### config.mk
export PLATFORM = asap7
export DESIGN_NAME = int_source_ctrl
export DESIGN_NICKNAME = d
export VERILOG_FILES = /design/src/rtl/int_source_ctrl.sv
export SDC_FILE = /design/constraint.sdc
export NUM_CORES = 1
export LEC_CHECK = 0
export BUFFER_PORTS_ARGS = -buffer_cell BUFx2_ASAP7_75t_R
export CORE_UTILIZATION = 49
export CORNER = BC
export CTS_CLUSTER_DIAMETER = 8
export DETAILED_ROUTE_END_ITERATION = 16
export GPL_ROUTABILITY_DRIVEN = 0
export PLACE_DENSITY = 0.85
export SYNTH_ARGS = -nofsm -noshare
export SYNTH_HDL_FRONTEND = slang
export SYNTH_SLANG_ARGS = --single-unit
### constraint.sdc
# times in ps, capacitances in fF
create_clock -name clk -period 210 [get_ports clk]
set_input_delay 31.5 -clock clk [delete_from_list [all_inputs] [get_ports clk]]
set_output_delay 31.5 -clock clk [all_outputs]
set_load 1 [all_outputs]
### src/rtl/int_source_ctrl.sv
// Interrupt source controller: per-line sync/edge detect, pending/enable, single-level claim/complete.
// Optional level-triggered sources via `define INTSRC_LEVEL_EN (adds TRIGGER register at index 4).
module int_source_ctrl #(
   parameter int NSRC  = 4,
   parameter int ADR_W = 3
) (
   input  logic             clk,
   input  logic             rst,
   input  logic [NSRC-1:0]  irq_in,
   input  logic             io_we,
   input  logic             io_re,
   input  logic [ADR_W-1:0] io_adr,
   input  logic [31:0]      io_wdata,
   output logic [31:0]      io_rdata,
   output logic             interrupt_0,
   output logic             interrupt_clear
);

   localparam logic [ADR_W-1:0] A_PEND  = ADR_W'(0);
   localparam logic [ADR_W-1:0] A_EN    = ADR_W'(1);
   localparam logic [ADR_W-1:0] A_CLAIM = ADR_W'(2);
   localparam logic [ADR_W-1:0] A_COMP  = ADR_W'(3);
`ifdef INTSRC_LEVEL_EN
   localparam logic [ADR_W-1:0] A_TRIG  = ADR_W'(4);
`endif

   typedef enum logic {ST_IDLE, ST_BUSY} state_e;

   state_e          state_q, state_d;
   logic [NSRC-1:0] s1_q, s2_q, s3_q;
   logic [NSRC-1:0] pend_q, pend_d;
   logic [NSRC-1:0] en_q, en_d;
   logic [4:0]      svc_q, svc_d;
   logic [31:0]     rdata_q, rdata_d;
   logic            irq0_q, irq0_d;
   logic            clr_q, clr_d;
`ifdef INTSRC_LEVEL_EN
   logic [NSRC-1:0] trig_q, trig_d;
`endif

   logic [NSRC-1:0] edge_w;
   logic [4:0]      claim_id;
   logic            claim_go;
   logic            busy;
   logic [31:0]     rd_val;
   logic            unused_wdata;

   assign unused_wdata = ^io_wdata;
   assign edge_w       = s2_q & ~s3_q;
   assign busy         = (state_q == ST_BUSY);

   // Downward scan so the lowest claimable index is the last one written.
   always_comb begin
      claim_id = '0;
      for (int i = NSRC - 1; i >= 0; i--) begin
         if (pend_q[i] && en_q[i]) claim_id = 5'(i + 1);
      end
      if (busy) claim_id = '0;
   end

   assign claim_go = io_re && (io_adr == A_CLAIM) && (claim_id != 5'd0);

   always_comb begin
      rd_val = '0;
      case (io_adr)
         A_PEND:  rd_val[NSRC-1:0] = pend_q;
         A_EN:    rd_val[NSRC-1:0] = en_q;
         A_CLAIM: rd_val[4:0]      = claim_id;
         A_COMP:  rd_val           = {busy, 26'b0, svc_q};
`ifdef INTSRC_LEVEL_EN
         A_TRIG:  rd_val[NSRC-1:0] = trig_q;
`endif
         default: rd_val = '0;
      endcase
   end

   always_comb begin
      state_d = state_q;
      svc_d   = svc_q;
      en_d    = en_q;
      pend_d  = pend_q;
      rdata_d = io_re ? rd_val : rdata_q;
      irq0_d  = |(pend_q & en_q) & ~busy;
      clr_d   = claim_go;
`ifdef INTSRC_LEVEL_EN
      trig_d  = trig_q;
`endif

      if (io_we && io_adr == A_PEND) pend_d = pend_d & ~io_wdata[NSRC-1:0];
      for (int i = 0; i < NSRC; i++) begin
         if (claim_go && claim_id == 5'(i + 1)) pend_d[i] = 1'b0;
      end
      // A new edge beats any clear in the same cycle.
      pend_d = pend_d | edge_w;
`ifdef INTSRC_LEVEL_EN
      pend_d = (pend_d & ~trig_q) | (s2_q & trig_q);
      if (io_we && io_adr == A_TRIG) trig_d = io_wdata[NSRC-1:0];
`endif

      if (io_we && io_adr == A_EN) en_d = io_wdata[NSRC-1:0];

      case (state_q)
         ST_IDLE: begin
            if (claim_go) begin
               state_d = ST_BUSY;
               svc_d   = claim_id;
            end
         end
         ST_BUSY: begin
            if (io_we && io_adr == A_COMP && io_wdata[4:0] == svc_q) begin
               state_d = ST_IDLE;
               svc_d   = '0;
            end
         end
         default: state_d = ST_IDLE;
      endcase
   end

   always_ff @(posedge clk) begin
      if (rst) begin
         state_q <= ST_IDLE;
         s1_q    <= '0;
         s2_q    <= '0;
         s3_q    <= '0;
         pend_q  <= '0;
         en_q    <= '0;
         svc_q   <= '0;
         rdata_q <= '0;
         irq0_q  <= 1'b0;
         clr_q   <= 1'b0;
`ifdef INTSRC_LEVEL_EN
         trig_q  <= '0;
`endif
      end else begin
         state_q <= state_d;
         s1_q    <= irq_in;
         s2_q    <= s1_q;
         s3_q    <= s2_q;
         pend_q  <= pend_d;
         en_q    <= en_d;
         svc_q   <= svc_d;
         rdata_q <= rdata_d;
         irq0_q  <= irq0_d;
         clr_q   <= clr_d;
`ifdef INTSRC_LEVEL_EN
         trig_q  <= trig_d;
`endif
      end
   end

   assign io_rdata        = rdata_q;
   assign interrupt_0     = irq0_q;
   assign interrupt_clear = clr_q;

endmodule
-- Word level (Yosys, flattened, before mapping)
Index checks and enable logic that the tools add are counted.
- bits in writable memories: 0
- ROM bits: 0
- bits of input ports: 43
- flip-flop bits (word level): 60
- bits in latches: 0
- output and inout port bits: 34
- logic and storage cells: 65
- memories kept: 0
- equal/unequal tests: 10
- muxes and demuxes: 19
- add/sub/neg operators: 0
- reductions and logical operators: 18
- div/mod/pow operators: 0
- magnitude comparators: 0
- multipliers: 0
- bitwise logic cells: 8
- shift operators: 0
- operators with widths (operator ; count):
    $mux W27 ; 1
    $mux W5 ; 5
    $pmux W4 S4 ; 1
    $logic_and A1 B1 Y1 ; 14
    $and A4 B4 Y4 ; 3
    $eq A5 B2 Y1 const B ; 2
    $pmux W5 S2 ; 1
    $not A4 Y4 ; 2
    $eq A3 B2 Y1 const B ; 2
    $mux W1 ; 6
    $mux W3 ; 2
    $eq A5 B1 Y1 const B ; 1
    $eq A5 B3 Y1 const B ; 1
    $eq A5 B5 Y1 ; 1
    $reduce_bool A5 Y1 ; 1
    $mux W4 ; 1
    $or A4 B4 Y4 ; 1
    $pmux W1 S2 ; 2
    $reduce_or A4 Y1 ; 1
    $eq A3 B1 Y1 const B ; 1
    $logic_not A3 Y1 ; 1
    $ne A2 B1 Y1 const B ; 1
    $ne A2 B2 Y1 const B ; 1
    $reduce_and A2 Y1 ; 1
    2 further kinds ; 2

-- Depth between registers and ports, before layout
Gate-level depths: netlist (run 1).
- depth after elaboration: 11
- depth in mapped cells: 6
- depth with buffers taken out: 5

-- Worst setup path before layout (run 1)
OpenSTA, ideal clock, no wires.
- path type: register to register
- start point: register en_q[0]
- end point: register svc_q[1]
- buffers on the path: 0
- data arrival time: 154.3 ps
- library setup time: 15.1 ps
- clock period less this slack: 169.4 ps
- cell stages (with the launch flop): 6
- data required time: 194.9 ps
- path slack: 40.6 ps
- cells stage by stage: DFFHQNx1 NOR2x2 OR4x1 AND3x2 OR4x2 OAI21x1
- longest elaborated chain between the ends: 7
- elaborated cells on any way between the ends: 9
- classes of those cells: eq/ne: 1; mux: 4; reduce/logical: 4
- ends and longest elaborated chain (what ; line ; RTL):
    start: declaration ; 32 ; logic [NSRC-1:0] en_q, en_d;
    start signal: assignment ; 140 ; en_q <= en_d;
    $logic_and A1 B1 Y1 (*) ; 56 ; if (pend_q[i] && en_q[i]) claim_id = 5'(i + 1);
    $mux W5 (*) ; 56 ;
    $mux W5 (*) ; 58 ; if (busy) claim_id = '0;
    $reduce_bool A5 Y1 ; 61 ; assign claim_go = io_re && (io_adr == A_CLAIM) && (claim_id != 5'd0);
    $logic_and A1 B1 Y1 ; 61 ;
    $ne A2 B2 Y1 (no line) ; n/a ;
    $reduce_and A2 Y1 (no line) ; n/a ;
    end signal: assignment ; 141 ; svc_q <= svc_d;
    end: declaration ; 33 ; logic [4:0] svc_q, svc_d;
Mark *: on every way between the ends. The rest lies on a longest branch, timed or not. The select of a mux whose other input is x is not followed.
A chain may end at the register's enable or synchronous reset.

-- Final worst setup path (run 1)
Same ends and word-level chain as after synthesis.

==> results.md, run 1 <==
* Hold Crit Depth at 2
* Worst VDD drop at 2756 uV
* Root Buffer: BUFx2
* Share of layout cells above drive strength 1 at 35.35%
* Reg2reg start: en_q[0]$_SDFFE_PP0P_
* Vias per Instance at 5.598
* Die Footprint at 77.42 sq um
* Worst reg2reg path depth at 5
* Clk pwr share at 29.8%
* Filler instances at 245
* Slew Limit Headroom at 82.90%
* R2r setup slk at 31 ps
* Internal power at 0.2946 mW
* CTS tree: done
* Critical path data arrival time at 207 ps
* Flop pwr share at 58.0%
* Vias in the first global route at 1369
* Distinct cells, synth at 36
* Slew @ Worst Pin at 54.72 ps
* RR Endpoint: svc_q[1]$_SDFFE_PP0P_
* Sequential share of the synthesized area at 39.90%
* Boundary Pins at 77
* Vias at 1377
* Overall Global Routing Usage at 5.993%
* Crit path time final at 179.3 ps
* Rows at 24
* Crit share post-route at 85.39%
* Drt first-iter violations at 15
* Uppermost layer routed: M5
* Crit Path Max Fanout at 5
* CTS buffer count at 5
* Synth-to-layout area growth at 9.847%
* Post-CTS Hold Fix Bufs at 0
* Comb power frac at 12.2%
* M2 wire length at 136 microns
* CTS Buffer Depth at 2
* Power, Total at 0.4056 mW
* End point of the critical path: svc_q[1]$_SDFFE_PP0P_
* Placed cell count at 238
* Net Sw Frac at 27.36%
* Post-CTS setup buffers at 0
* Post-Synthesis Cells at 174
* CTS H-tree depth at 2
* First-pass GRT wire length at 582 microns
* FF+latch count, synth at 31
* Post-CTS sizing at 0
* Antenna cells at 0
* Setup TNS at 0 ps
* Final HPWL DP at 291.4 microns
* Worst Path Required at 238 ps
* Worst Setup End Kind: register
* GRT Residual Overflow at 0
* Critical path class: reg -> reg
* Max Cap Viol at 0
* Cell Count, Final, Fillers Out at 246
* Routed wire per std cell at 1.439 microns
* # setup viols final at 0
* Die W at 8.799 microns
* Clock Latency Late Sink at 37 ps
* Pin count of the biggest net entering global routing at 14
* Synth Warn # at 1
* Async SR Flop Fraction at 0%
* Yosys top cell by area: DFFHQNx1
* Lkg Pwr at 13.84 nW
* Core Util, Final at 56.90%
* CORE AREA at 43.74 sq um
* Clock Sinks at 31
* Psw at 0.1110 mW
* Die H at 8.799 microns
* Power Density at 16300 nW/um^2
* WL final at 354 microns
* Hold WC Path Type: in -> reg
* DR DRC count at 0
* CTS clk-pin slew, worst paths at 23 ps
* ANT nets after route at 0
* RSZ-0062 raised after global routing: false
* F_max at 5.577 GHz
* Ranking of synthesized cells by area: DFFHQNx1 (40%), BUFx2 (10%), NOR2x1 (5.8%)
* Initial Utilization at 51.80%
* M3 Routed Length at 157 microns
* Status: complete, no violations
* Max Slew Vio Count at 0
* Clock skew at 3.326 ps
* Netlist Area Pre-Place at 22.66 sq um
* Syn Area/Cell at 0.1302 sq um
* 1st-pass router iterations at 3
* Final hold viol count at 0
* Post-synth top area share at 39.90%
* # nets final at 240
* M4 WL at 43 microns
* Startpoint class of the critical path: register
* Worst Setup SP: en_q[0]$_SDFFE_PP0P_
* Ys flop type: DFFHQNx1
* Number of port buffers at 22
==> layout make-up <==
type / count / area [sq um] / share of cell area [%]
Sequential cell: 31 / 9.040 / 36.32
Clock buffer: 6 / 0.4374 / 1.757
Timing Repair Buffer: 24 / 1.779 / 7.147
Clock inverter: 2 / 0.1458 / 0.5858
Tie cell: 27 / 1.181 / 4.745
Tap cell: 48 / 1.400 / 5.624
Multi-Input combinational cell: 93 / 10.18 / 40.89
Inverter: 15 / 0.7290 / 2.929
==> cells in the mapped netlist, types with 3 or more instances <==
master and instances:
NAND2x1 10, NOR2x1 15, OA211x2 6, BUFx2 31, OR4x2 3, XOR2x2 3, AO21x1 5, AND2x2 7
OAI21x1 3, AOI211x1 4, OA22x2 4, AOI21x1 4, AND3x1 3, DFFHQNx1 31, OA21x2 5, OR3x1 5
INVx1 14
==> routing by layer <==
layer,vias up,GRT usage (%)
M1,573,-
M2,682,12.36
M3,94,11.38
M4,28,3.324
M5,0,2.301
M6,0,0
M7,-,0
==> logic make-up (layout without fill, tap and decap cells) <==
| kind of cell | count (synthesis) | after routing | synth area share (%) |
|---|---|---|---|
| xor gates and xnor gates | 3 | 3 | 2.124 |
| DFF | 31 | 31 | 39.90 |
| AOI/OAI and AO/OA | 34 | 34 | 18.28 |
| buffers and inverters | 49 | 47 | 14.99 |
| and+or+nand+nor | 56 | 56 | 24.52 |
| other | 1 | 27 | 0.1931 |
==> cell usage in the layout, fill, tap and decap left out <==
cell type / instances
DFFHQNx1: 31
BUFx2: 28
TIELOx1: 27
NOR2x1: 15
INVx1: 14
NAND2x1: 10
AND2x2: 7
OA211x2: 6
OR3x1: 5
OA21x2: 5
AO21x1: 5
AOI211x1: 4
OA22x2: 4
AOI21x1: 4
AND3x1: 3
OR4x2: 3
OAI21x1: 3
XOR2x2: 3
AND4x2: 2
OR2x2: 2
INVx3: 2
BUFx3: 2
NOR2x2: 1
AND4x1: 1
INVx6: 1
AO22x1: 1
OR4x1: 1
NAND3x1: 1
AO22x2: 1
OR2x4: 1
OR5x1: 1
AO32x1: 1
AND3x2: 1
NOR3x1: 1
AND5x2: 1
==> worst min-delay path by stage <==
stage                        from            endpoint  slack, ps
2_1_floorplan  s1_q[0]$_SDFF_PP0_  s2_q[0]$_SDFF_PP0_         33
3_3_place_gp   s1_q[1]$_SDFF_PP0_  s2_q[1]$_SDFF_PP0_         33
3_5_place_dp   s1_q[3]$_SDFF_PP0_  s2_q[3]$_SDFF_PP0_         33
4_1_cts                 irq_in[1]  s1_q[1]$_SDFF_PP0_          3
5_1_grt                 irq_in[1]  s1_q[1]$_SDFF_PP0_          1
6_report                irq_in[2]  s1_q[2]$_SDFF_PP0_          3
==> sequential cells by signal, indices dropped and copies added (netlist names) <==
signal and count:
en_q 4, interrupt_0 1, s1_q 4, svc_q 3
pend_q 4, busy 1, interrupt_clear 1, s3_q 4
io_rdata 5, s2_q 4
==> metrics by stage <==
step | area [sq um] | worst slack (ps) | hold slack (ps)
floorplan | 23.79 | 40.63 | 32.84
global placement | 24.30 | 32.76 | 33.06
detailed placement | 24.30 | 32.32 | 33.38
CTS | 24.89 | 31.04 | 2.859
global route | 24.89 | 24.55 | 1.319
finish | 24.89 | 30.68 | 3.434
==> worst max-delay path: stages (launching register included) <==
cell,delay (ps)
DFFHQNx1,53
NOR2x2,18
OR4x1,36
AND3x2,22
OR4x2,33
OAI21x1,6
==> power groups by stage <==
stage	registers [mW]	logic (mW)	clock network, mW
floorplan	0.243	0.0490	0
global placement	0.244	0.0488	0
detailed placement	0.244	0.0491	0
CTS	0.235	0.0492	0.123
global route	0.235	0.0525	0.127
finish	0.235	0.0495	0.121
(Power assumes the default switching activity.)
==> inputs of run 2 (changes only) <==
Settings changed: CELL_PAD_IN_SITES_DETAIL_PLACEMENT from default to 1, CELL_PAD_IN_SITES_GLOBAL_PLACEMENT from default to 2, CORE_UTILIZATION 49 to 29, PLACE_DENSITY 0.85 to 0.84, REMOVE_ABC_BUFFERS from default to 1.
==> results.md, run 2 (synthesis gave the netlist of run 1 again) <==
* F_max at 5.622 GHz (+0.82%)
* Vias in the first global route at 1416 (+3.4%)
* Rows at 32 (+33%)
* Top delay family on crit path: simple AND/OR/NAND/NOR gates
* Vias per Instance at 5.269 (-5.9%)
* Slew Limit Headroom at 81.37% (-1.5 points)
* Die W at 10.84 microns (+23%)
* Die H at 10.84 microns (+23%)
* Critical path buffers and inverters at 0 (unchanged)
* Initial Utilization at 29.79% (-22 points)
* Worst Path Required at 239 ps (+2 ps)
* Power Density at 19220 nW/um^2 (+18%)
* First-pass GRT wire length at 665 microns (+14%)
* # setup viols final at 0 (unchanged)
* Root Buffer: BUFx2
* Critical path data arrival time at 207 ps (about the same)
* Max Cap Viol at 0 (unchanged)
* Hold WS at 2.957 ps (-0.4763 ps)
* Drt first-iter violations at 20 (+5)
* Pin count of the biggest net entering global routing at 14 (unchanged)
* Worst Setup End Kind: register
* CTS tree: done
* Post-CTS sizing at 0 (unchanged)
* Overall Global Routing Usage at 4.423% (-1.6 points)
* CTS Buffer Depth at 2 (unchanged)
* Slew @ Worst Pin at 59.61 ps (+4.892 ps)
* Crit path largest cell delay at 53 ps (about the same)
* CTS buffer count at 5 (unchanged)
* Lkg Pwr at 14.51 nW (+4.9%)
* CP max-delay cell: DFFHQNx1
* Crit Path Max Fanout at 5 (unchanged)
* RSZ-0062 raised after global routing: false
* Max reg flops at 5 (unchanged)
* Share of layout cells above drive strength 1 at 36.00% (+0.65 points)
* Max Slew Vio Count at 0 (unchanged)
* DR DRC count at 0 (unchanged)
* CTS clk-pin slew, worst paths at 22 ps (about the same)
* Number of port buffers at 22 (unchanged)
* Antenna cells at 0 (unchanged)
* Clock Sinks at 31 (unchanged)
* WL final at 412 microns (+16%)
* Routed wire per std cell at 1.561 microns (+8.4%)
* Startpoint class of the critical path: register
* Clock skew at 2.394 ps (-0.9326 ps)
* Crit path time final at 177.9 ps (-1.451 ps)
* Worst VDD drop at 4584 uV (+66%)
* Post-CTS setup buffers at 0 (unchanged)
* Clock Latency Late Sink at 37 ps (about the same)
* Final HPWL DP at 325.4 microns (+12%)
* Status: complete, no violations
* Boundary Pins at 77 (unchanged)
* CTS H-tree depth at 2 (unchanged)
* ANT nets after route at 0 (unchanged)
* Cell Chain, Critical Path: NOR2x2 -> OR4x1 -> AND3x2 -> OR4x2 -> OAI21x1
* CORE AREA at 76.05 sq um (+74%)
* Crit share post-route at 84.70% (-0.69 points)
* 1st-pass router iterations at 4 (+1)
* GRT Residual Overflow at 0 (unchanged)
* Most frequent cells in the layout: DFFHQNx1 (31), BUFx2 (30), TIELOx1 (27), NOR2x1 (15), INVx1 (14)
* Hold WC Path Type: in -> reg
* Die Footprint at 117.5 sq um (+52%)
* Setup TNS at 0 ps (unchanged)
* Final hold viol count at 0 (unchanged)
* Critical path class: reg -> reg
* Vias at 1391 (+1.0%)
* Most common cell after layout, fill and taps aside: DFFHQNx1
* Post-CTS Hold Fix Bufs at 0 (unchanged)
* Synth-to-layout area growth at 14.87%
* # nets final at 242 (+0.83%)
[run 2: cell count changes in the layout (fill, tap and decap cells not counted)]
| cell | previous run | this run |
|---|---|---|
| BUFx12 | 0 | 1 |
| BUFx2 | 28 | 30 |
| BUFx24 | 0 | 1 |
| INVx3 | 2 | 0 |
[run 2: path summary, 6_finish.rpt]
| path | startpoint | endpoint | slack [ps] | cells past startpoint |
|---|---|---|---|---|
| max reg2reg | en_q[0]$_SDFFE_PP0P_ | svc_q[1]$_SDFFE_PP0P_ | 32 | 5 |
| min reg2reg | s1_q[1]$_SDFF_PP0_ | s2_q[1]$_SDFF_PP0_ | 34 | 1 |
| max | en_q[0]$_SDFFE_PP0P_ | svc_q[1]$_SDFFE_PP0P_ | 32 | 5 |
| min | irq_in[3] | s1_q[3]$_SDFF_PP0_ | 3 | 2 |
[run 2: metrics by stage]
stage / cell area [sq um] / setup WS [ps] / instances / utilization (%) / power (mW)
after floorplan: 21.13 / 40.57 / 166 / - / 0.2733
after CTS: 25.88 / 31.49 / 262 / 34.03 / 0.5025
after global placement: 24.77 / 31.66 / 254 / 32.57 / 0.2934
after detailed placement: 24.77 / 32.46 / 254 / 32.57 / 0.2936
after global routing: 26.03 / 26.62 / 264 / 34.22 / 0.5148
final: 26.03 / 32.13 / 264 / 34.22 / 0.5003
[run 2: final cells by class]
type,instances,area [sq um]
Timing Repair Buffer,26,1.925
Fill cell,438,50.02
Sequential cell,31,9.040
Tap cell,64,1.866
Clock buffer,8,1.108
Tie cell,27,1.181
Inverter,15,0.7290
Multi-Input combinational cell,93,10.18
[run 2: layer usage]
| layer | vias up | GRT usage, % | wire (microns) |
|---|---|---|---|
| M1 | 577 | - | - |
| M2 | 711 | 10.05 | 184 |
| M3 | 76 | 7.690 | 179 |
| M4 | 27 | 2.441 | 30 |
| M5 | 0 | 1.667 | 17 |
| M6 | 0 | 0 | 0 |
| M7 | - | 0 | 0 |
[run 2: power breakdown]
part / leakage, nW / internal, mW / switching (mW)
sequential: 5.06 / 0.229 / 0.00580
combinational: 8.51 / 0.0228 / 0.0279
clock: 0.946 / 0.133 / 0.0815
total: 14.5 / 0.385 / 0.115
